--- config.mk ---
export PLATFORM = asap7
export DESIGN_NAME = ofdm_frame_sched_flat
export DESIGN_NICKNAME = d
export VERILOG_FILES = /design/src/rtl/ofdm_pkg.sv /design/src/rtl/ofdm_frame_sched_if.sv /design/src/rtl/ofdm_out_stage.sv /design/src/rtl/ofdm_frame_sched.sv /design/src/flat_wrapper.sv
export SDC_FILE = /design/constraint.sdc
export NUM_CORES = 1
export LEC_CHECK = 0
export BUFFER_PORTS_ARGS = -buffer_cell BUFx2_ASAP7_75t_R
export CORE_ASPECT_RATIO = 2
export CORE_MARGIN = 0.75
export CORE_UTILIZATION = 60
export CORNER = BC
export DETAILED_ROUTE_END_ITERATION = 8
export PLACE_DENSITY = 0.85
export SETUP_SLACK_MARGIN = 30.0
export SYNTH_ARGS = -nofsm -noshare
export SYNTH_HDL_FRONTEND = slang
export SYNTH_SLANG_ARGS = --single-unit
--- constraint.sdc ---
# times in ps, capacitances in fF
create_clock -name aclk -period 510 [get_ports aclk]
set_input_delay 102 -clock aclk [delete_from_list [all_inputs] [get_ports aclk]]
set_output_delay 102 -clock aclk [all_outputs]
set_load 0.5 [all_outputs]
--- src/rtl/ofdm_pkg.sv ---
// Shared types and defaults for the OFDM frame scheduler.
// State encoding, byte width and a counter-width helper.
package ofdm_pkg;

    localparam int BYTE_W            = 8;
    localparam int DEF_BYTES_PER_SYM = 4;
    localparam int DEF_PREAMBLE_SYMS = 2;
    localparam int DEF_GAP_CYCLES    = 4;

    typedef enum logic [2:0] {
        ST_IDLE = 3'd0,
        ST_PRE  = 3'd1,
        ST_PAY  = 3'd2,
        ST_GAP  = 3'd3,
        ST_DONE = 3'd4
    } state_t;

    // Bits needed to hold 0..max_val, never less than one bit.
    function automatic int cnt_w(input int max_val);
        return (max_val < 1) ? 1 : $clog2(max_val + 1);
    endfunction

endpackage

--- src/rtl/ofdm_frame_sched_if.sv ---
// Byte-stream bundle of the scheduler: source side in, mapper side out.
// A byte moves on a cycle where valid && ready; valid never waits on ready, and once
// raised it holds with stable data/markers until the transfer happens.
interface ofdm_frame_sched_if;
    import ofdm_pkg::*;

    logic [BYTE_W-1:0] src_data;
    logic              src_valid;
    logic              src_ready;
    logic [BYTE_W-1:0] m_data;
    logic              m_valid;
    logic              m_ready;
    logic              m_sos;
    logic              m_eof;

    modport master (
        input  src_data, src_valid, m_ready,
        output src_ready, m_data, m_valid, m_sos, m_eof
    );

    modport slave (
        output src_data, src_valid, m_ready,
        input  src_ready, m_data, m_valid, m_sos, m_eof
    );

endinterface

--- src/rtl/ofdm_out_stage.sv ---
// Single-entry output register carrying {data, sos, eof} with valid/ready and flush.
// The caller only asserts i_load while o_can_load is high.
module ofdm_out_stage
    import ofdm_pkg::*;
(
    input  logic              aclk,
    input  logic              reset,
    input  logic              i_flush,
    input  logic              i_load,
    input  logic [BYTE_W-1:0] i_data,
    input  logic              i_sos,
    input  logic              i_eof,
    input  logic              i_ready,
    output logic [BYTE_W-1:0] o_data,
    output logic              o_valid,
    output logic              o_sos,
    output logic              o_eof,
    output logic              o_can_load
);

    logic [BYTE_W-1:0] r_data;
    logic              r_valid;
    logic              r_sos;
    logic              r_eof;

    assign o_can_load = !r_valid || i_ready;

    always_ff @(posedge aclk or posedge reset) begin
        if (reset) begin
            r_data  <= '0;
            r_valid <= 1'b0;
            r_sos   <= 1'b0;
            r_eof   <= 1'b0;
        end else if (i_flush) begin
            r_data  <= '0;
            r_valid <= 1'b0;
            r_sos   <= 1'b0;
            r_eof   <= 1'b0;
        end else if (i_load) begin
            r_data  <= i_data;
            r_valid <= 1'b1;
            r_sos   <= i_sos;
            r_eof   <= i_eof;
        end else if (i_ready) begin
            r_valid <= 1'b0;
        end
    end

    assign o_data  = r_data;
    assign o_valid = r_valid;
    assign o_sos   = r_sos;
    assign o_eof   = r_eof;

endmodule

--- src/rtl/ofdm_frame_sched.sv ---
// Frame scheduler: preamble symbols, then payload symbols from the byte source,
// each symbol followed by an idle gap (except the last) so the IFFT/CP chain can drain.
module ofdm_frame_sched
    import ofdm_pkg::*;
#(
    parameter int                BYTES_PER_SYM = DEF_BYTES_PER_SYM,
    parameter int                PREAMBLE_SYMS = DEF_PREAMBLE_SYMS,
    parameter logic [BYTE_W-1:0] PREAMBLE_BYTE = 8'hA5,
    parameter int                GAP_CYCLES    = DEF_GAP_CYCLES,
    parameter int                SYM_W         = 8
) (
    input  logic               aclk,
    input  logic               reset,
    input  logic               start,
    input  logic [SYM_W-1:0]   num_syms,
    input  logic               abort,
    ofdm_frame_sched_if.master bus,
    output logic               busy,
    output logic               done,
    output logic [SYM_W-1:0]   sym_idx,
    output state_t             dbg_state
);

    localparam int BC_W = cnt_w(BYTES_PER_SYM);
    localparam int GC_W = cnt_w(GAP_CYCLES);
    localparam int PC_W = cnt_w(PREAMBLE_SYMS);
    localparam logic [BC_W-1:0] BPS_C     = BC_W'(BYTES_PER_SYM);
    localparam logic [BC_W-1:0] BYTE_LAST = BC_W'(BYTES_PER_SYM - 1);
    localparam logic [GC_W-1:0] GAP_LAST  = GC_W'((GAP_CYCLES == 0) ? 0 : GAP_CYCLES - 1);
    localparam logic [PC_W-1:0] PRE_C     = PC_W'(PREAMBLE_SYMS);
    localparam logic [PC_W-1:0] PRE_LAST  = PC_W'((PREAMBLE_SYMS == 0) ? 0 : PREAMBLE_SYMS - 1);

    state_t            r_state;
    state_t            w_state_nxt;
    logic [BC_W-1:0]   r_byte_cnt;
    logic [GC_W-1:0]   r_gap_cnt;
    logic [PC_W-1:0]   r_pre_cnt;
    logic [SYM_W-1:0]  r_sym_idx;
    logic [SYM_W-1:0]  r_num_syms;

    logic              w_can_load, w_load, w_src_ready, w_sos, w_eof, w_done;
    logic              w_abort, w_start, w_sym_full, w_out_fire, w_sym_end;
    logic              w_last_byte, w_pre_last, w_pay_last;
    logic [BYTE_W-1:0] w_load_data;

    assign w_abort     = abort && (r_state != ST_IDLE);
    assign w_start     = start && !abort && (r_state == ST_IDLE);
    assign w_sym_full  = (r_byte_cnt == BPS_C);
    assign w_out_fire  = bus.m_valid && bus.m_ready;
    assign w_last_byte = (r_byte_cnt == BYTE_LAST);
    assign w_pre_last  = (r_pre_cnt == PRE_LAST);
    assign w_pay_last  = (r_sym_idx == (r_num_syms - SYM_W'(1)));
    assign w_sos       = (r_byte_cnt == '0);

    always_ff @(posedge aclk or posedge reset) begin
        if (reset) r_state <= ST_IDLE;
        else       r_state <= w_state_nxt;
    end

    always_comb begin
        w_state_nxt = r_state;
        w_src_ready = 1'b0;
        w_load      = 1'b0;
        w_load_data = PREAMBLE_BYTE;
        w_eof       = 1'b0;
        w_sym_end   = 1'b0;
        w_done      = 1'b0;
        case (r_state)
            ST_IDLE: begin
                if (w_start) begin
                    if (PREAMBLE_SYMS > 0)   w_state_nxt = ST_PRE;
                    else if (num_syms != '0) w_state_nxt = ST_PAY;
                    else                     w_state_nxt = ST_DONE;
                end
            end
            ST_PRE: begin
                w_load = !w_sym_full && w_can_load;
                w_eof  = w_last_byte && w_pre_last && (r_num_syms == '0);
                // A symbol ends only once its last byte has left the output register.
                if (w_sym_full && w_out_fire) begin
                    w_sym_end = 1'b1;
                    if (w_pre_last && (r_num_syms == '0)) w_state_nxt = ST_DONE;
                    else if (GAP_CYCLES > 0)             w_state_nxt = ST_GAP;
                    else if (w_pre_last)                 w_state_nxt = ST_PAY;
                    else                                 w_state_nxt = ST_PRE;
                end
            end
            ST_PAY: begin
                w_src_ready = !w_sym_full && w_can_load;
                w_load      = w_src_ready && bus.src_valid;
                w_load_data = bus.src_data;
                w_eof       = w_last_byte && w_pay_last;
                if (w_sym_full && w_out_fire) begin
                    w_sym_end = 1'b1;
                    if (w_pay_last)          w_state_nxt = ST_DONE;
                    else if (GAP_CYCLES > 0) w_state_nxt = ST_GAP;
                    else                     w_state_nxt = ST_PAY;
                end
            end
            ST_GAP: begin
                if (r_gap_cnt == GAP_LAST)
                    w_state_nxt = (r_pre_cnt != PRE_C) ? ST_PRE : ST_PAY;
            end
            ST_DONE: begin
                w_done      = 1'b1;
                w_state_nxt = ST_IDLE;
            end
            default: w_state_nxt = ST_IDLE;
        endcase
        if (w_abort) begin
            w_state_nxt = ST_IDLE;
            w_src_ready = 1'b0;
            w_load      = 1'b0;
            w_done      = 1'b0;
        end
    end

    always_ff @(posedge aclk or posedge reset) begin
        if (reset) begin
            r_byte_cnt <= '0;
            r_gap_cnt  <= '0;
            r_pre_cnt  <= '0;
            r_sym_idx  <= '0;
            r_num_syms <= '0;
        end else if (w_abort) begin
            r_byte_cnt <= '0;
            r_gap_cnt  <= '0;
            r_pre_cnt  <= '0;
            r_sym_idx  <= '0;
            r_num_syms <= '0;
        end else begin
            if (w_start) begin
                r_num_syms <= num_syms;
                r_sym_idx  <= '0;
                r_byte_cnt <= '0;
                r_pre_cnt  <= '0;
                r_gap_cnt  <= '0;
            end
            if (w_load) r_byte_cnt <= r_byte_cnt + BC_W'(1);
            if (w_sym_end) begin
                r_byte_cnt <= '0;
                if (r_state == ST_PRE) r_pre_cnt <= r_pre_cnt + PC_W'(1);
                else                   r_sym_idx <= r_sym_idx + SYM_W'(1);
            end
            if (r_state == ST_GAP)
                r_gap_cnt <= (r_gap_cnt == GAP_LAST) ? '0 : r_gap_cnt + GC_W'(1);
        end
    end

    ofdm_out_stage u_out (
        .aclk       (aclk),
        .reset      (reset),
        .i_flush    (w_abort),
        .i_load     (w_load),
        .i_data     (w_load_data),
        .i_sos      (w_sos),
        .i_eof      (w_eof),
        .i_ready    (bus.m_ready),
        .o_data     (bus.m_data),
        .o_valid    (bus.m_valid),
        .o_sos      (bus.m_sos),
        .o_eof      (bus.m_eof),
        .o_can_load (w_can_load)
    );

    assign bus.src_ready = w_src_ready;
    assign busy          = (r_state != ST_IDLE);
    assign done          = w_done;
    assign sym_idx       = r_sym_idx;
    assign dbg_state     = r_state;

endmodule
--- src/flat_wrapper.sv ---
// flat-port wrapper written by rule: the top's interface ports become plain ports
module ofdm_frame_sched_flat import ofdm_pkg::*;
#(
    parameter int                BYTES_PER_SYM = DEF_BYTES_PER_SYM,
    parameter int                PREAMBLE_SYMS = DEF_PREAMBLE_SYMS,
    parameter logic [BYTE_W-1:0] PREAMBLE_BYTE = 8'hA5,
    parameter int                GAP_CYCLES    = DEF_GAP_CYCLES,
    parameter int                SYM_W         = 8
)
  (aclk, reset, start, num_syms, abort, busy, done, sym_idx, dbg_state, bus_src_data, bus_src_valid, bus_m_ready, bus_src_ready, bus_m_data, bus_m_valid, bus_m_sos, bus_m_eof);
  ofdm_frame_sched_if bus_i ();
  input  logic aclk;
  input  logic reset;
  input  logic start;
  input  logic [SYM_W-1:0] num_syms;
  input  logic abort;
  output logic busy;
  output logic done;
  output logic [SYM_W-1:0] sym_idx;
  output state_t dbg_state;
  input wire logic [$bits(bus_i.src_data)-1:0] bus_src_data;
  input wire logic [$bits(bus_i.src_valid)-1:0] bus_src_valid;
  input wire logic [$bits(bus_i.m_ready)-1:0] bus_m_ready;
  output wire logic [$bits(bus_i.src_ready)-1:0] bus_src_ready;
  output wire logic [$bits(bus_i.m_data)-1:0] bus_m_data;
  output wire logic [$bits(bus_i.m_valid)-1:0] bus_m_valid;
  output wire logic [$bits(bus_i.m_sos)-1:0] bus_m_sos;
  output wire logic [$bits(bus_i.m_eof)-1:0] bus_m_eof;
  assign bus_i.src_data = bus_src_data;
  assign bus_i.src_valid = bus_src_valid;
  assign bus_i.m_ready = bus_m_ready;
  assign bus_src_ready = bus_i.src_ready;
  assign bus_m_data = bus_i.m_data;
  assign bus_m_valid = bus_i.m_valid;
  assign bus_m_sos = bus_i.m_sos;
  assign bus_m_eof = bus_i.m_eof;
  ofdm_frame_sched #(.BYTES_PER_SYM(BYTES_PER_SYM), .PREAMBLE_SYMS(PREAMBLE_SYMS), .PREAMBLE_BYTE(PREAMBLE_BYTE), .GAP_CYCLES(GAP_CYCLES), .SYM_W(SYM_W)) u_core (.aclk(aclk), .reset(reset), .start(start), .num_syms(num_syms), .abort(abort), .bus(bus_i), .busy(busy), .done(done), .sym_idx(sym_idx), .dbg_state(dbg_state));
endmodule
--- asap7_excerpts/config.mk ---
# Excerpt of asap7/config.mk
# A value set with ?= is a default, which the design's own settings replace.
export DONT_USE_CELLS          = *x1p*_ASAP7* *xp*_ASAP7*
export DONT_USE_CELLS          += SDF* ICG*
export IO_PLACER_H             ?= M4
export IO_PLACER_V             ?= M5
export MIN_ROUTING_LAYER       ?= M2
export MIN_CLK_ROUTING_LAYER   ?= M4
export MAX_ROUTING_LAYER       ?= M7
--- asap7_excerpts/tech.lef ---
# Excerpt of asap7/lef/asap7_tech_1x_201209.lef
LAYER M2
  TYPE ROUTING ;
  DIRECTION HORIZONTAL ;
  WIDTH 0.018 ;
  PITCH 0.045 0.036 ;
END M2
LAYER M3
  TYPE ROUTING ;
  DIRECTION VERTICAL ;
  PITCH 0.036 ;
  WIDTH 0.018 ;
END M3
LAYER M4
  TYPE ROUTING ;
  DIRECTION HORIZONTAL ;
  PITCH 0.048 ;
  WIDTH 0.024 ;
END M4
LAYER M5
  TYPE ROUTING ;
  DIRECTION VERTICAL ;
  PITCH 0.048 ;
  WIDTH 0.024 ;
END M5
LAYER M6
  TYPE ROUTING ;
  DIRECTION HORIZONTAL ;
  PITCH 0.064 ;
  WIDTH 0.032 ;
END M6
LAYER M7
  TYPE ROUTING ;
  DIRECTION VERTICAL ;
  PITCH 0.064 ;
  WIDTH 0.032 ;
  TYPE ROUTING ;
  DIRECTION VERTICAL ;
END M7
# Excerpt of asap7/lef/asap7sc7p5t_28_R_1x_220121a.lef
SITE asap7sc7p5t
  CLASS CORE ;
  SIZE 0.054 BY 0.270 ;
END asap7sc7p5t
--- asap7_excerpts/setRC.tcl ---
# Excerpt of asap7/setRC.tcl
# Resistance in kohm and capacitance in fF, per um of wire. Final timing uses extracted values instead.
set_layer_rc -layer M2 -resistance 4.62311E-02 -capacitance 1.84542E-01
set_layer_rc -layer M3 -resistance 3.63251E-02 -capacitance 1.53955E-01
set_layer_rc -layer M4 -resistance 2.03083E-02 -capacitance 1.89434E-01
set_layer_rc -layer M5 -resistance 1.93005E-02 -capacitance 1.71593E-01
set_layer_rc -layer M6 -resistance 1.18619E-02 -capacitance 1.76146E-01
set_layer_rc -layer M7 -resistance 1.25311E-02 -capacitance 1.47030E-01
set_wire_rc -signal -resistance 3.23151E-02 -capacitance 1.73323E-01
set_wire_rc -clock -resistance 5.13971E-02 -capacitance 1.44549E-01
--- asap7_excerpts/cells.lib ---
/* Parts of the Liberty data used for synthesis and timing (excerpt, values as in the source).
   Cells: for some kinds of gate, the type with the most instances after synthesis (run 1). Some
   cells of the worst setup path after synthesis (run 1) are included. Delay tables are given for
   some arcs of that path. All files have the units and conditions of the first. Other cells,
   attributes and tables are omitted. */
/* asap7/lib/NLDM/asap7sc7p5t_INVBUF_RVT_FF_nldm_220122.lib.gz */
library (asap7sc7p5t_INVBUF_RVT_FF_nldm_211120) {
  delay_model : table_lookup;
  capacitive_load_unit (1,ff);
  leakage_power_unit : "1pW";
  time_unit : "1ps";
  voltage_unit : "1V";
  nom_temperature : 0;
  nom_voltage : 0.77;
  operating_conditions (PVT_0P77V_0C) {
    process : 1;
    temperature : 0;
    voltage : 0.77;
  }
  lu_table_template (delay_template_7x7_x1) {
    variable_1 : input_net_transition;
    variable_2 : total_output_net_capacitance;
  }
  cell (BUFx4f_ASAP7_75t_R) {
    area : 0.11664;
    pin (Y) {
      direction : output;
      function : "A";
      timing () {
        related_pin : "A";
        timing_sense : positive_unate;
        timing_type : combinational;
        cell_fall (delay_template_7x7_x1) {
          index_1 ("5, 10, 20, 40, 80, 160, 320");
          index_2 ("2.88, 5.76, 11.52, 23.04, 46.08, 92.16, 184.32");
          values ( \
            "12.8191, 15.0062, 18.7808, 25.7411, 39.3084, 66.2967, 120.204", \
            "14.5053, 16.6978, 20.4654, 27.4395, 41.0018, 67.9863, 121.897", \
            "17.5658, 19.7144, 23.497, 30.4303, 44.0261, 70.997, 124.906", \
            "22.1217, 24.4244, 28.3201, 35.3996, 48.9658, 75.9369, 129.852", \
            "28.497, 30.9928, 35.071, 42.2038, 55.8164, 82.6524, 136.587", \
            "37.385, 40.1285, 44.4614, 51.7337, 65.3104, 92.2917, 146.166", \
            "50.1911, 53.2921, 58.1079, 65.806, 79.5884, 106.472, 160.174" \
          );
        }
      }
    }
    pin (A) {
      direction : input;
      capacitance : 1.08995;
      rise_capacitance : 1.08995;
      fall_capacitance : 1.08939;
    }
  }
  cell (INVx1_ASAP7_75t_R) {
    area : 0.04374;
    leakage_power () {
      value : 32.6162;
    }
    pin (Y) {
      direction : output;
      function : "!A";
      timing () {
        related_pin : "A";
        timing_sense : negative_unate;
        timing_type : combinational;
        cell_rise (delay_template_7x7_x1) {
          index_1 ("5, 10, 20, 40, 80, 160, 320");
          index_2 ("0.72, 1.44, 2.88, 5.76, 11.52, 23.04, 46.08");
          values ( \
            "5.14806, 7.10554, 10.9386, 18.4988, 33.611, 63.8098, 124.057", \
            "6.61307, 8.77241, 12.5882, 20.1878, 35.2695, 65.3812, 125.717", \
            "8.68634, 11.5546, 16.0743, 23.6779, 38.7117, 68.7532, 129.057", \
            "11.5826, 15.3862, 21.4407, 30.6086, 45.8807, 76.0423, 136.01", \
            "15.5679, 20.7902, 28.861, 41.2033, 59.6935, 89.9615, 149.886", \
            "21.3729, 28.3053, 39.0587, 55.8996, 80.5968, 117.616, 178.899", \
            "30.1036, 39.2435, 53.6985, 75.924, 109.691, 159.007, 233.942" \
          );
        }
      }
    }
    pin (A) {
      direction : input;
      capacitance : 0.683716;
      rise_capacitance : 0.683678;
      fall_capacitance : 0.683716;
    }
  }
}
/* asap7/lib/NLDM/asap7sc7p5t_OA_RVT_FF_nldm_211120.lib.gz */
library (asap7sc7p5t_OA_RVT_FF_nldm_211120) {
  cell (OAI21x1_ASAP7_75t_R) {
    area : 0.11664;
    leakage_power () {
      value : 91.5746;
    }
    pin (Y) {
      direction : output;
      function : "(!A1 * !A2) + (!B)";
    }
    pin (A1) {
      direction : input;
      capacitance : 1.23921;
      rise_capacitance : 1.23921;
      fall_capacitance : 1.22492;
    }
    pin (A2) {
      direction : input;
      capacitance : 1.07892;
      rise_capacitance : 1.07761;
      fall_capacitance : 1.07892;
    }
    pin (B) {
      direction : input;
      capacitance : 1.37889;
      rise_capacitance : 1.37827;
      fall_capacitance : 1.37889;
    }
  }
}
/* asap7/lib/NLDM/asap7sc7p5t_SIMPLE_RVT_FF_nldm_211120.lib.gz */
library (asap7sc7p5t_SIMPLE_RVT_FF_nldm_250407) {
  lu_table_template (delay_template_7x7) {
    variable_1 : input_net_transition;
    variable_2 : total_output_net_capacitance;
  }
  cell (AND3x1_ASAP7_75t_R) {
    area : 0.08748;
    cell_leakage_power : 64.4823;
    leakage_power () {
      value : 64.4823;
    }
    pin (Y) {
      direction : output;
      function : "(A * B * C)";
    }
    pin (A) {
      direction : input;
      capacitance : 0.653322;
      rise_capacitance : 0.652422;
      fall_capacitance : 0.653322;
    }
    pin (B) {
      direction : input;
      capacitance : 0.612447;
      rise_capacitance : 0.612447;
      fall_capacitance : 0.601276;
    }
    pin (C) {
      direction : input;
      capacitance : 0.645417;
      rise_capacitance : 0.645417;
      fall_capacitance : 0.633478;
    }
  }
  cell (AND4x1_ASAP7_75t_R) {
    area : 0.10206;
    pin (Y) {
      direction : output;
      function : "(A * B * C * D)";
      timing () {
        related_pin : "D";
        timing_sense : positive_unate;
        timing_type : combinational;
        cell_rise (delay_template_7x7) {
          index_1 ("5, 10, 20, 40, 80, 160, 320");
          index_2 ("0.72, 1.44, 2.88, 5.76, 11.52, 23.04, 46.08");
          values ( \
            "21.5407, 24.4278, 29.2699, 37.665, 53.196, 83.5155, 143.911", \
            "22.1376, 25.022, 29.858, 38.2563, 53.791, 84.1086, 144.489", \
            "23.1777, 26.0617, 30.894, 39.2961, 54.8279, 85.1505, 145.556", \
            "24.6138, 27.5692, 32.4811, 40.9674, 56.5559, 86.8762, 147.269", \
            "26.7493, 29.7651, 34.758, 43.3363, 59.0565, 89.5232, 149.919", \
            "29.9204, 33.1069, 38.3001, 47.0652, 62.9146, 93.4259, 153.977", \
            "34.1975, 37.717, 43.3561, 52.6223, 68.9572, 99.7136, 160.329" \
          );
        }
      }
    }
    pin (A) {
      direction : input;
      capacitance : 0.65759;
      rise_capacitance : 0.656388;
      fall_capacitance : 0.65759;
    }
    pin (B) {
      direction : input;
      capacitance : 0.613859;
      rise_capacitance : 0.613859;
      fall_capacitance : 0.603316;
    }
    pin (C) {
      direction : input;
      capacitance : 0.612111;
      rise_capacitance : 0.612111;
      fall_capacitance : 0.600632;
    }
    pin (D) {
      direction : input;
      capacitance : 0.630056;
      rise_capacitance : 0.630056;
      fall_capacitance : 0.617848;
    }
  }
  cell (OR3x1_ASAP7_75t_R) {
    area : 0.08748;
    cell_leakage_power : 72.8067;
    leakage_power () {
      value : 72.8067;
    }
    pin (Y) {
      direction : output;
      function : "(A) + (B) + (C)";
    }
    pin (A) {
      direction : input;
      capacitance : 0.653695;
      rise_capacitance : 0.653695;
      fall_capacitance : 0.652467;
    }
    pin (B) {
      direction : input;
      capacitance : 0.613187;
      rise_capacitance : 0.60146;
      fall_capacitance : 0.613187;
    }
    pin (C) {
      direction : input;
      capacitance : 0.646268;
      rise_capacitance : 0.633163;
      fall_capacitance : 0.646268;
    }
  }
}
/* asap7/lib/NLDM/asap7sc7p5t_SEQ_RVT_FF_nldm_220123.lib */
library (asap7sc7p5t_SEQ_RVT_FF_nldm_220123) {
  cell (DFFASRHQNx1_ASAP7_75t_R) {
    area : 0.37908;
    leakage_power () {
      value : 190.671;
    }
    pin (QN) {
      direction : output;
      function : "IQN";
    }
    pin (CLK) {
      direction : input;
      capacitance : 0.503152;
      rise_capacitance : 0.503152;
      fall_capacitance : 0.502958;
    }
    pin (D) {
      direction : input;
      capacitance : 0.623429;
      rise_capacitance : 0.623429;
      fall_capacitance : 0.620511;
    }
    pin (RESETN) {
      direction : input;
      capacitance : 0.802909;
      rise_capacitance : 0.802909;
      fall_capacitance : 0.800303;
    }
    pin (SETN) {
      direction : input;
      capacitance : 1.16446;
      rise_capacitance : 1.16211;
      fall_capacitance : 1.16446;
    }
    ff (IQN,IQNN) {
      clear : "!SETN";
      clocked_on : "CLK";
      next_state : "!D";
      preset : "!RESETN";
    }
  }
}
# Word level (Yosys, flattened, before mapping)
# Cells that the tools add are included.
[op_classes] addsub=5 mux=45 eq_ne=14 n_reduce_logical=26
[ops] operator="8-bit 2-to-1 mux" n=9
[ops] operator="3-bit 2-to-1 mux" n=14
[ops] operator="1-bit 2-to-1 mux" n=14
[ops] operator="3-bit by 2-bit equality test with 1-bit output (second input constant)" n=4
[ops] operator="3-bit by 2-bit != test with 1-bit output (second input constant)" n=4
[ops] operator="3-bit case mux with 4 select lines" n=1
[ops] operator="1-bit logical AND" n=11
[ops] operator="2-bit 2-to-1 mux" n=5
[ops] operator="3-bit nonzero test" n=3
[ops] operator="8-bit by 1-bit adder with 8-bit output (second input constant)" n=1
[ops] operator="8-bit equality test" n=1
[ops] operator="8-bit zero test" n=1
[ops] operator="8-bit by 1-bit subtractor with 8-bit output (second input constant)" n=1
[ops] operator="3-bit by 1-bit adder with 3-bit output (second input constant)" n=2
[ops] operator="3-bit equality test (second input constant)" n=2
[ops] operator="3-bit zero test" n=2
[ops] operator="1-bit case mux with 2 select lines" n=2
[ops] operator="4-bit AND reduction" n=1
[ops] operator="2-bit nonzero test" n=2
[ops] operator="4-bit nonzero test" n=1
[ops] operator="3-bit by 1-bit equality test with 1-bit output (second input constant)" n=1
[ops] operator="1-bit zero test" n=3
[ops] operator="2-bit by 1-bit adder with 2-bit output (second input constant)" n=1
[ops] operator="2-bit by 1-bit equality test with 1-bit output (second input constant)" n=1
[ops] operator="other kinds (3)" n=3
[totals] wordCells=100 inputBits=22 ff_bits=38

# Longest topological paths before layout
# Gate-level depths: netlist (run 1).
[logic_depth] ltp_word=9 mapped_depth=8 depth_no_buf=6

# Hierarchy
# Synthesis (run 1) repeated with hierarchy kept, for this count alone.
[unflattened] cells_unflattened=268 area_unflattened_um2=35.706
[by_module_without_submodules] module="ofdm_frame_sched" cells_per_inst=208 area_each_um2=27.644 n_inst=1
[by_module_without_submodules] module="ofdm_out_stage" cells_per_inst=60 area_each_um2=8.063 n_inst=1

# Worst setup path before layout (run 1)
# No wires, ideal clock.
[synth_timing] kind="input -> output" from="in abort" to="out done" slack_ps=244.7 path_stages=3 path_buffers=1 t_arrival_ps=163.3 path_cell_list="BUFx4f -> INVx1 -> AND4x1"
[synth_via] elab_chain_len=2
[synth_rtl] item="start: declaration" line="flat_wrapper.sv:16" source="input logic abort;"
[synth_rtl] item="1-bit logical AND" line="ofdm_frame_sched.sv:46" source="assign w_abort = abort && (r_state != ST_IDLE);"
[synth_rtl] item="1-bit 2-to-1 mux" line="ofdm_frame_sched.sv:110" source="if (w_abort) begin"
[synth_rtl] item="end: declaration" line="flat_wrapper.sv:18" source="output logic done;"
# Every way passes these cells.

# Worst setup path in the final report (run 1)
[layout_timing] from="reg u_core.r_state[2] (netlist: u_core.dbg_state[2])" to="out bus_src_ready"
[layout_via] elab_chain_len=3 elab_cells_between_ends=5
[layout_rtl] item="start: declaration" line="ofdm_frame_sched.sv:33" source="state_t r_state;"
[layout_rtl] item="start signal: assignment" line="ofdm_frame_sched.sv:57" source="else r_state <= w_state_nxt;"
[layout_rtl] item="3-bit by 2-bit equality test with 1-bit output or 3-bit nonzero test (tied branches)" line="ofdm_frame_sched.sv:68, ofdm_frame_sched.sv:46"
[layout_rtl] item="1-bit 2-to-1 mux or 1-bit logical AND (tied branches)" line="ofdm_frame_sched.sv:68, ofdm_frame_sched.sv:46"
[layout_rtl] item="1-bit 2-to-1 mux *" line="ofdm_frame_sched.sv:110"
[layout_rtl] item="end: declaration" line="flat_wrapper.sv:24" source="output wire logic [$bits(bus_i.src_ready)-1:0] bus_src_ready;"
# Mark *: on every way between the ends. The rest lies on a longest branch, timed or not.

# Cells and area after synthesis (run 1), for the excerpt's cell types
[synth_cell_usage] lib_cell="INVx1" n=43 total_area_um2=1.881
[synth_cell_usage] lib_cell="DFFASRHQNx1" n=38 total_area_um2=14.405
[synth_cell_usage] lib_cell="AND3x1" n=16 total_area_um2=1.400
[synth_cell_usage] lib_cell="OAI21x1" n=13 total_area_um2=1.516
[synth_cell_usage] lib_cell="OR3x1" n=13 total_area_um2=1.137
[synth_cell_usage] lib_cell="AND4x1" n=5 total_area_um2=0.510
[synth_cell_usage] lib_cell="BUFx4f" n=1 total_area_um2=0.117
[synth_cell_usage] lib_cell="types not in the excerpt (33)" n=133 total_area_um2=15.047
[synth_cell_usage] lib_cell="total" n=262 total_area_um2=36.013

# Cell delays on the worst setup path before layout (run 1)
# No wires, ideal clock.
[synth_launch] kind="input -> output" input_arrival_ps=102.0
[synth_path_arcs] lib_cell="BUFx4f" arc="A -> Y" edges="fall -> fall" in_slew_ps=0.0 fanout=10 load_cap_fF=6.85 cell_delay_ps=14.0 out_arrival_ps=116.0
[synth_path_arcs] lib_cell="INVx1" arc="A -> Y" edges="fall -> rise" in_slew_ps=11.8 fanout=9 load_cap_fF=6.77 cell_delay_ps=23.4 out_arrival_ps=139.5
[synth_path_arcs] lib_cell="AND4x1" arc="D -> Y" edges="rise -> rise" in_slew_ps=41.9 fanout=1 load_cap_fF=0.50 cell_delay_ps=23.8 out_arrival_ps=163.3
[synth_path_end] t_arrival_ps=163.3 required_ps=408.0 slack_ps=244.7

==> results.py, run 1 <==
metrics = {
    "run_status": {
        "status": "finished, final reports clean",
    },
    "clocking": {
        "clk_pin_slew_ps": 17,
        "htreeDepth": 2,
        "numCtsBuffers": 5,
        "cts_hold_buf": 0,
        "cts_max_path_buffers": 2,
        "clock_latency_ps": 42,
        "cts_setup_buffers": 0,
        "cts_tree": "built",
        "root_buffer": "BUFx4",
        "clock_sinks": 38,
        "cts_resized": 0,
    },
    "global_route": {
        "grt_pass1_vias": 2583,
        "grt_max_degree": 39,
        "grt_pass1_wl_um": 1190,
        "track_usage_pct": 10.8,
        "overflow": 0,
    },
    "hold_path": {
        "holdPathStages": 1,
        "worstHoldEndpoint": "u_core.u_out.o_data[6]",
        "hold_path.class": "flop to flop",
        "hold_start": "u_core.u_out.o_data[6]",
    },
    "worst_setup_path": {
        "cp_slowest_stage_delay_ps": 69,
        "reg2reg_depth": 5,
        "cp_max_fo": 10,
        "critPathKind": "flop to output port",
        "slowest_stage": "DFFASRHQNx1",
        "worstPathRequired_ps": 408,
        "worst_ep_arrival_time_ps": 213,
        "end_kind": "output port",
        "r2r-start": "u_core.dbg_state[1]",
        "ff2ff_setup_slack_ps": 249,
        "path_cells": "NAND2x2 -> OR2x2 -> INVx1 -> AND3x1 -> BUFx2",
        "cp-start-kind": "flop",
        "r2r-end": "u_core.r_byte_cnt[1]",
    },
    "power": {
        "p_int_mw": 0.327,
        "power_frac_seq_pct": 29.2,
        "p_per_area_mw_per_mm2": 13000,
        "clockPowerShare_pct": 16.0,
        "leakagePower_nw": 21.0,
        "power.total_mw": 0.561,
        "switching_power_mw": 0.234,
        "swShare_pct": 41.7,
        "irDropWorstVdd_v": 0.00650,
        "comb_power_share_pct": 54.8,
    },
    "timing": {
        "hold_viol": 0,
        "worst_pin_slew_ps": 231,
        "skew_ps": 2.67,
        "period_needed_ps": 315,
        "fmax_ghz": 3.18,
        "relSlewSlack_pct": 28.0,
        "min_period_over_period_pct": 61.7,
        "rsz0062_at_grt": "no",
        "setup_viol": 0,
        "tns_ps": 0,
        "maxSlewViolCount": 0,
    },
    "floorplan": {
        "coreArea_um2": 58.9,
        "ioPinCount": 47,
        "die_w_um": 6.98,
        "rows": 40,
        "die_area_um2": 86.9,
        "start_util_pct": 61.1,
        "die_h_um": 12.5,
    },
    "route": {
        "drt_first_iter_violations": 69,
        "dr_total_vias": 2620,
        "drt_first_pass_iters": 3,
        "drcViolationCount": 0,
        "vias_per_cell": 6.22,
        "final_antenna_net_count": 0,
        "wl_per_cell_um": 1.71,
        "wirelength_um": 719,
    },
    "finish": {
        "drive_gt1_share_pct": 32.3,
        "final_cell_mix": "BUFx2 (46), INVx1 (43), DFFASRHQNx1 (38), TIEHIx1 (38), AND3x1 (16)",
        "diodes": 0,
        "finish.net_count": 362,
        "fillCellCount": 341,
        "mostFrequentLayoutCell": "BUFx2",
        "areaGrowthSynthToFinish_pct": 19.8,
    },
    "place": {
        "dpl.hpwl_um": 571,
        "gp_congestion": 0.534,
        "port_buffers": 46,
    },
    "logic_synthesis": {
        "syn_area_um2": 36.0,
        "syn_inst": 262,
        "synthTopCellsByArea": "DFFASRHQNx1 (40%), INVx1 (5.2%), OAI21x1 (4.2%), AND3x1 (3.9%), AND2x2 (3.4%)",
        "synth_async_sr_flop_share_pct": 100,
        "synth_top_cell_by_area": "DFFASRHQNx1",
        "synth_seq_cells": 38,
        "synth_flop_cell": "DFFASRHQNx1",
        "yosysSeqAreaShare_pct": 40.0,
        "postSynthAreaPerCell_um2": 0.137,
        "yosys_warnings": 1,
        "synth_top_area_share_pct": 40.0,
        "ys_types": 40,
    },
    "run": {
        "max_cap_viol_count": 0,
    },
}
stage by stage:
| step | cells | hold slack [ps] | cell area [um^2] | setup slack, ps | util (%) |
|---|---|---|---|---|---|
| floorplan | 299 | 36.9 | 37.6 | 245 | - |
| global placement | 413 | 37.9 | 42.1 | 212 | 71.5 |
| detailed placement | 413 | 38.4 | 42.1 | 209 | 71.5 |
| CTS | 421 | 38.5 | 43.2 | 197 | 73.3 |
| global route | 421 | 39.7 | 43.2 | 185 | 73.3 |
| finish | 421 | 38.2 | 43.2 | 195 | 73.3 |
power groups by stage:
stage               Clock (mW)  Combinational, mW  Sequential (mW)
global placement             0              0.301            0.165
CTS                     0.0909              0.307            0.164
detailed placement           0              0.305            0.166
floorplan                    0              0.284            0.155
finish                  0.0900              0.307            0.164
global route            0.0939              0.320            0.167
flip-flops by register name, summed over array words and instances (netlist names):
| register | count |
|---|---|
| u_core.r_num_syms | 8 |
| u_core.sym_idx | 8 |
| u_core.u_out.o_data | 8 |
| u_core.dbg_state | 3 |
| u_core.r_byte_cnt | 3 |
| u_core.r_gap_cnt | 3 |
| u_core.r_pre_cnt | 2 |
| u_core.u_out.o_eof | 1 |
| u_core.u_out.o_sos | 1 |
| u_core.u_out.o_valid | 1 |
cell families (layout without fill, tap and decap cells):
group	Yosys count	after routing	synth area share (%)
AO/OA/AOI/OAI	58	58	19.5
XOR/XNOR	11	11	4.90
buffers and inverters	56	98	8.87
flip-flops	38	38	40.0
other	1	38	0.121
AND/OR/NAND/NOR	98	98	26.6
layer usage:
metal,vias up,wire length (um),track usage (%)
M1,1022,-,-
M2,1422,209,18.6
M3,148,436,26.7
M4,28,48,2.67
M5,0,25,3.62
M6,0,0,0
M7,-,0,0
how the worst max path moves through the flow:
stage / end / slack, ps / start
after detailed placement: u_core.r_byte_cnt[1] / 209 / abort
after global routing: bus_src_ready / 185 / u_core.dbg_state[2]
after CTS: bus_src_ready / 197 / u_core.dbg_state[2]
after floorplan: done / 245 / abort
final: bus_src_ready / 195 / u_core.dbg_state[2]
after global placement: u_core.r_byte_cnt[1] / 212 / abort
final cells by class:
cell class	count	area (um^2)	share of cell area, %
multi-input combinational	167	18.4	42.6
sequential	38	14.4	33.4
timing repair buffer	46	3.35	7.77
tap	80	2.33	5.41
inverter	44	1.98	4.59
tie	38	1.66	3.85
clock buffer	7	0.977	2.26
clock inverter	1	0.0729	0.169
critical path: cells and delay by family (launching register included):
| family | cells | cell delay (ps) |
|---|---|---|
| buf+inv | 2 | 25 |
| simple gates | 3 | 73 |
| flops | 1 | 69 |
synthesized netlist by cell type, types with 8 or more instances:
| master | instances |
|---|---|
| INVx1 | 43 |
| DFFASRHQNx1 | 38 |
| AND3x1 | 16 |
| AND2x2 | 14 |
| OAI21x1 | 13 |
| OR3x1 | 13 |
| OR4x1 | 12 |
| NAND2x1 | 10 |
| AO21x1 | 8 |
| NOR2x1 | 8 |
(Power assumes the default switching activity.)
==> run 2: changes to the inputs <==
--- a/config.mk
+++ b/config.mk
@@ -5,13 +5,14 @@
 export SDC_FILE = /design/constraint.sdc
 export NUM_CORES = 1
 export LEC_CHECK = 0
+export ABC_AREA = 1
 export BUFFER_PORTS_ARGS = -buffer_cell BUFx2_ASAP7_75t_R
 export CORE_ASPECT_RATIO = 2
 export CORE_MARGIN = 0.75
-export CORE_UTILIZATION = 60
+export CORE_UTILIZATION = 52
 export CORNER = BC
 export DETAILED_ROUTE_END_ITERATION = 8
-export PLACE_DENSITY = 0.85
+export PLACE_DENSITY = 0.78
 export SETUP_SLACK_MARGIN = 30.0
 export SYNTH_ARGS = -nofsm -noshare
 export SYNTH_HDL_FRONTEND = slang
==> constraint.sdc (replaced) <==
# times in ps, capacitances in fF
create_clock -name aclk -period 270 [get_ports aclk]
set_input_delay 54 -clock aclk [delete_from_list [all_inputs] [get_ports aclk]]
set_output_delay 54 -clock aclk [all_outputs]
set_load 0.5 [all_outputs]
==> run 2 against run 1 <==
Effect of this change:
- synthesized cell count up 5.3%
- synthesized area rose by 3.6%
- flip-flop and latch count stayed put
- core utilization shrank 8.0 points
- critical path type unchanged
- critical endpoint unchanged
- largest power group unchanged
==> results.py, run 2 <==
metrics = {
    "route": {
        "final_antenna_net_count": 0,
        "dr_wl_m4_um": 52,
        "wl_m3_um": 378,
        "drt_first_pass_iters": 2,
        "wirelength_um": 689,
        "wl_per_cell_um": 1.51,
        "vias_per_cell": 5.78,
        "drt_first_iter_violations": 54,
        "m2_length_um": 226,
        "drcViolationCount": 0,
        "dr_total_vias": 2642,
    },
    "clocking": {
        "root_buffer": "BUFx4",
        "clk_pin_slew_ps": 17,
        "numCtsBuffers": 5,
        "clock_latency_ps": 43,
        "cts_tree": "built",
        "cts_max_path_buffers": 2,
        "htreeDepth": 2,
        "clock_sinks": 38,
    },
    "worst_setup_path": {
        "end_kind": "output port",
        "cp_slowest_stage_delay_ps": 50,
        "slowest_stage": "DFFASRHQNx1",
        "cp-start-kind": "flop",
        "critPathMostFrequentCell": "NOR2x1",
        "path_cells": "INVx2 -> NOR2x1 -> AND2x2 -> INVx1 -> NOR2x1 -> BUFx2",
        "cp_max_fo": 6,
        "worstPathRequired_ps": 216,
        "critPathBufInv": 3,
        "cpLargestDelayFamily": "flip-flops",
        "worst_ep_arrival_time_ps": 179,
        "critPathKind": "flop to output port",
    },
    "floorplan": {
        "rows": 44,
        "die_h_um": 13.5,
        "ioPinCount": 47,
        "start_util_pct": 52.9,
        "coreArea_um2": 70.6,
        "die_area_um2": 101,
        "die_w_um": 7.49,
    },
    "run_status": {
        "status": "finished, final reports clean",
    },
    "logic_synthesis": {
        "post-synth-top-count-cell": "INVx1",
        "synthTopCellsByCount": "INVx1 (49), DFFASRHQNx1 (38), NOR2x1 (24)",
        "synth_flop_cell": "DFFASRHQNx1",
        "synth_comb_area_leader": "simple AND/OR/NAND/NOR gates",
        "yosysSeqAreaShare_pct": 38.6,
        "synth_top_cell_by_area": "DFFASRHQNx1",
        "synth_async_sr_flop_share_pct": 100,
        "syn_inst": 276,
        "synth_xor_area_share_pct": 5.63,
        "synth_seq_cells": 38,
        "syn_area_um2": 37.3,
        "synthSimpleGateAreaFrac_pct": 27.6,
        "yosys_warnings": 1,
        "postSynthAreaPerCell_um2": 0.135,
        "synth_compound_area_share_pct": 19.7,
        "ys_types": 35,
        "synthAdderAreaFrac_pct": 0,
        "synth_top_area_share_pct": 38.6,
        "synthTopCellsByArea": "DFFASRHQNx1 (39%), INVx1 (5.7%), NOR2x1 (5.6%), XOR2x2 (4.7%), NAND2x1 (4.7%)",
    },
    "timing": {
        "setup_viol": 0,
        "maxSlewViolCount": 0,
        "min_period_over_period_pct": 86.2,
        "hold_viol": 0,
        "hold_ws_ps": 23.1,
        "relSlewSlack_pct": 71.5,
        "worst_pin_slew_ps": 91.1,
        "fmax_ghz": 4.30,
        "skew_ps": 3.17,
        "rsz0062_at_grt": "yes",
        "tns_ps": 0,
        "period_needed_ps": 233,
    },
    "place": {
        "gp_congestion": 0.505,
        "dpl.hpwl_um": 551,
        "port_buffers": 46,
    },
    "hold_path": {
        "hold_path.class": "primary input to flop",
    },
    "finish": {
        "final_cell_mix": "INVx1 (49), BUFx2 (47), DFFASRHQNx1 (38), TIEHIx1 (38), NOR2x1 (24)",
        "areaGrowthSynthToFinish_pct": 23.6,
        "drive_gt1_share_pct": 30.4,
        "finish.net_count": 390,
        "mostFrequentLayoutCell": "INVx1",
        "fillCellCount": 384,
        "diodes": 0,
    },
    "global_route": {
        "overflow": 0,
        "grt_pass1_wl_um": 1170,
        "track_usage_pct": 9.15,
        "grt_pass1_vias": 2653,
        "grt_max_degree": 39,
    },
    "power": {
        "leakagePower_nw": 23.0,
        "p_per_area_mw_per_mm2": 26100,
        "irDropWorstVdd_v": 0.00498,
    },
    "run": {
        "max_cap_viol_count": 0,
    },
}
-- run 2: per-layer routing --
metal / share of wire (%) / global-route usage (%) / vias up
M1: - / - / 1040
M2: 33 / 17.7 / 1425
M3: 55 / 20.2 / 141
M4: 7.5 / 2.94 / 36
M5: 4.4 / 3.54 / 0
M6: 0 / 0 / 0
M7: 0 / 0 / -
-- run 2: worst paths after layout --
check / start / endpoint / depth (start not counted) / slack (ps)
max: u_core.dbg_state[0] / bus_src_ready / 6 / 37
min: num_syms[2] / u_core.r_num_syms[2] / 2 / 23
max reg2reg: u_core.dbg_state[1] / u_core.dbg_state[2] / 7 / 41
min reg2reg: u_core.u_out.o_data[2] / u_core.u_out.o_data[2] / 1 / 39
max in group asynchronous: reset / u_core.u_out.o_data[7] / 3 / 208
min in group asynchronous: reset / u_core.u_out.o_data[6] / 3 / 37
-- run 2: repair_timing --
action                     CTS  global route
gates resized for setup      0             1
hold buffers                 0             0
setup buffers                0             6
setup endpoints to repair    0             5
-- run 2: kinds of logic (layout without fill, tap and decap cells) --
| logic type | count (synthesis) | after routing |
|---|---|---|
| AOI/OAI and AO/OA | 65 | 65 |
| xor gates and xnor gates | 13 | 13 |
| DFF | 38 | 38 |
| buffers and inverters | 61 | 117 |
| other | 1 | 38 |
| and+or+nand+nor | 98 | 98 |
-- run 2: area by class of cell --
cell class | count | area (um^2) | share of cell area (%)
repair buffers | 54 | 4.11 | 8.92
tie cells | 38 | 1.66 | 3.61
flip-flops and latches | 38 | 14.4 | 31.3
clock buffers | 8 | 0.991 | 2.15
multi-input cells | 176 | 19.7 | 42.8
well taps | 88 | 2.57 | 5.57
inverters | 55 | 2.61 | 5.66
-- run 2: where the power goes --
part / switching (mW) / total [mW] / internal (mW)
combinational: 0.409 / 0.742 / 0.333
sequential: 0.0641 / 0.302 / 0.238
clock: 0.0687 / 0.159 / 0.0904
total: 0.542 / 1.20 / 0.661
-- run 2: metrics by stage --
stage          setup WS (ps)  cell area, um^2  util, %  total power, mW  std cells
2_1_floorplan           59.5             38.9        -            0.945        313
3_3_place_gp            42.8             44.5     63.1             1.02        443
3_5_place_dp            38.4             44.5     63.1             1.03        443
4_1_cts                 33.1             45.5     64.5             1.19        451
5_1_grt                 28.9             46.1     65.3             1.25        457
6_report                37.2             46.1     65.3             1.20        457
==> run 3: changes to the inputs <==
--- a/config.mk
+++ b/config.mk
@@ -13,7 +13,8 @@
 export CORNER = BC
 export DETAILED_ROUTE_END_ITERATION = 8
 export PLACE_DENSITY = 0.78
-export SETUP_SLACK_MARGIN = 30.0
 export SYNTH_ARGS = -nofsm -noshare
 export SYNTH_HDL_FRONTEND = slang
+export SYNTH_HIERARCHICAL = 1
+export SYNTH_MINIMUM_KEEP_SIZE = 0
 export SYNTH_SLANG_ARGS = --single-unit
==> run 3 against run 2 <==
Effect of this change:
- critical path depth stayed put
- worst hold slack better by 3.5 ps
- via count rose by 10%
- critical endpoint unchanged
- highest routed layer unchanged
==> results.py, run 3 <==
metrics = {
    "route": {
        "dr_total_vias": 2911,
        "drcViolationCount": 0,
        "wirelength_um": 763,
        "final_antenna_net_count": 0,
        "drt_first_pass_iters": 3,
        "drt_first_iter_violations": 65,
        "wl_per_cell_um": 1.57,
        "vias_per_cell": 5.98,
    },
    "logic_synthesis": {
        "synth_top_area_share_pct": 35.5,
        "synth_async_sr_flop_share_pct": 100,
        "yosys_warnings": 34,
        "synthTopCellsByCount": "INVx1 (53), NAND2x1 (46), DFFASRHQNx1 (38)",
        "synth_flop_cell": "DFFASRHQNx1",
        "synthTopCellsByArea": "DFFASRHQNx1 (35%), NAND2x1 (9.9%), NAND3x1 (6.7%), INVx1 (5.7%), NOR2x1 (4.1%)",
        "syn_inst": 310,
        "synthAdderAreaFrac_pct": 0,
        "synthSimpleGateAreaFrac_pct": 35.2,
        "synth_comb_area_leader": "simple AND/OR/NAND/NOR gates",
        "synth_seq_cells": 38,
        "postSynthAreaPerCell_um2": 0.131,
        "synth_compound_area_share_pct": 15.9,
        "yosysSeqAreaShare_pct": 35.5,
        "synth_xor_area_share_pct": 3.95,
        "ys_types": 32,
        "post-synth-top-count-cell": "INVx1",
        "syn_area_um2": 40.6,
        "synth_top_cell_by_area": "DFFASRHQNx1",
    },
    "clocking": {
        "cts_max_path_buffers": 2,
        "cts_setup_buffers": 0,
        "cts_resized": 0,
        "clock_latency_ps": 41,
        "clk_pin_slew_ps": 15,
        "htreeDepth": 2,
        "cts_hold_buf": 0,
        "clock_sinks": 38,
        "cts_tree": "built",
        "numCtsBuffers": 5,
        "root_buffer": "BUFx4",
    },
    "floorplan": {
        "rows": 46,
        "coreArea_um2": 77.1,
        "start_util_pct": 52.6,
        "die_h_um": 14.0,
        "die_area_um2": 108,
        "ioPinCount": 47,
        "die_w_um": 7.75,
    },
    "worst_setup_path": {
        "critPathKind": "flop to output port",
        "cp_slowest_stage_delay_ps": 55,
        "cp-start-kind": "flop",
        "end_kind": "output port",
        "slowest_stage": "DFFASRHQNx1",
        "worstPathRequired_ps": 216,
        "path_cells": "INVx2 -> NOR2x2 -> NAND2x1 -> INVx1 -> AND3x1 -> BUFx2",
        "critPathBufInv": 3,
        "cpLargestDelayFamily": "flip-flops",
        "cp_max_fo": 8,
        "worst_ep_arrival_time_ps": 198,
    },
    "finish": {
        "diodes": 0,
        "areaGrowthSynthToFinish_pct": 19.2,
        "finish.net_count": 418,
        "drive_gt1_share_pct": 27.3,
        "mostFrequentLayoutCell": "INVx1",
        "final_cell_mix": "INVx1 (53), BUFx2 (46), NAND2x1 (46)",
        "fillCellCount": 426,
    },
    "timing": {
        "setup_viol": 0,
        "worst_pin_slew_ps": 164,
        "relSlewSlack_pct": 48.8,
        "maxSlewViolCount": 0,
        "worst_slack_ps": 18.3,
        "tns_ps": 0,
        "fmax_ghz": 3.97,
        "hold_viol": 0,
        "skew_ps": 2.47,
        "rsz0062_at_grt": "no",
        "min_period_over_period_pct": 93.2,
        "period_needed_ps": 252,
    },
    "global_route": {
        "grt_pass1_wl_um": 1300,
        "track_usage_pct": 9.46,
        "grt_max_degree": 28,
        "grt_pass1_vias": 2938,
        "overflow": 0,
    },
    "power": {
        "comb_power_share_pct": 63.7,
        "irDropWorstVdd_v": 0.00524,
        "switching_power_mw": 0.542,
        "clockPowerShare_pct": 11.2,
        "swShare_pct": 48.7,
        "leakagePower_nw": 24.7,
        "p_per_area_mw_per_mm2": 23000,
        "power_frac_seq_pct": 25.1,
        "p_int_mw": 0.571,
    },
    "hold_path": {
        "hold_path.class": "primary input to flop",
    },
    "place": {
        "port_buffers": 46,
        "dpl.hpwl_um": 635,
        "gp_congestion": 0.520,
        "dp_worst_setup_slack_ps": 27.0,
    },
    "run_status": {
        "status": "finished, final reports clean",
    },
    "run": {
        "max_cap_viol_count": 0,
    },
}
run 3: cell types whose count changed after synthesis, sizes merged, moves of 3 or more:
cell,delta
OR4,+7
XOR2,-3
NAND3,+6
AO22,-10
AO32,+9
NOR2,-4
OAI22,-3
AO21,-8
INV,+6
NAND2,+34
AOI21,+4
NOR3,-4
run 3: final timing paths:
kind	slack (ps)	cells after the start	to	start
max in group asynchronous	190	2	u_core/sym_idx[2]	reset
min	27	2	u_core/r_num_syms[4]	num_syms[4]
min reg2reg	45	1	u_core/r_gap_cnt[0]	u_core/r_gap_cnt[0]
max reg2reg	24	9	u_core/r_byte_cnt[2]	u_core/dbg_state[1]
min in group asynchronous	27	2	u_core/u_out/o_data[4]	reset
max	18	6	bus_src_ready	u_core/dbg_state[2]
run 3: metrics by stage:
stage	hold slack (ps)	cells	util, %	power, mW	instance area [um^2]
floorplan	42.0	346	-	0.923	42.2
global placement	43.2	481	61.9	0.981	47.7
detailed placement	45.1	481	61.9	0.994	47.7
CTS	25.4	487	62.7	1.12	48.4
global route	24.3	487	62.7	1.16	48.4
finish	26.6	487	62.7	1.11	48.4
run 3: final cells by class:
class / instances / area (um^2) / share of cell area, %
Multi-Input combinational cell: 202 / 22.4 / 46.2
Sequential cell: 38 / 14.4 / 29.8
Timing Repair Buffer: 50 / 3.70 / 7.65
Inverter: 61 / 2.90 / 6.00
Tap cell: 92 / 2.68 / 5.54
Tie cell: 38 / 1.66 / 3.43
Clock buffer: 6 / 0.685 / 1.42
run 3: cells by family after synthesis:
group | after synthesis
AOI/OAI and AO/OA | 57
buffers and inverters | 68
other | 2
and+or+nand+nor | 135
xor gates and xnor gates | 10
DFF | 38
run 3: routing by layer:
| metal | global-route usage, % | vias up | share of wire [%] | wire length (um) |
|---|---|---|---|---|
| M3 | 21.7 | 177 | 57 | 437 |
| M4 | 2.52 | 40 | 7.6 | 58 |
| M6 | 0 | 0 | 0 | 0 |
| M2 | 18.2 | 1561 | 31 | 235 |
| M7 | 0 | - | 0 | 0 |
| M5 | 3.23 | 0 | 3.9 | 30 |
| M1 | - | 1133 | - | - |
run 3: power by group through the flow:
| stage | Combinational [mW] | Sequential, mW | Clock, mW |
|---|---|---|---|
| after floorplan | 0.653 | 0.271 | 0 |
| after global placement | 0.698 | 0.283 | 0 |
| after detailed placement | 0.709 | 0.284 | 0 |
| after CTS | 0.712 | 0.280 | 0.127 |
| after global routing | 0.744 | 0.284 | 0.132 |
| final | 0.709 | 0.280 | 0.124 |
run 3: worst reg2reg max path, stage by stage (launching register included):
cell	delay, ps
DFFASRHQNx1	68
INVx2	14
OR3x2	33
NAND2x1	22
NAND2x2	13
NOR2x1	16
BUFx3	30
INVx1	14
AOI21x1	11
AO21x1	12
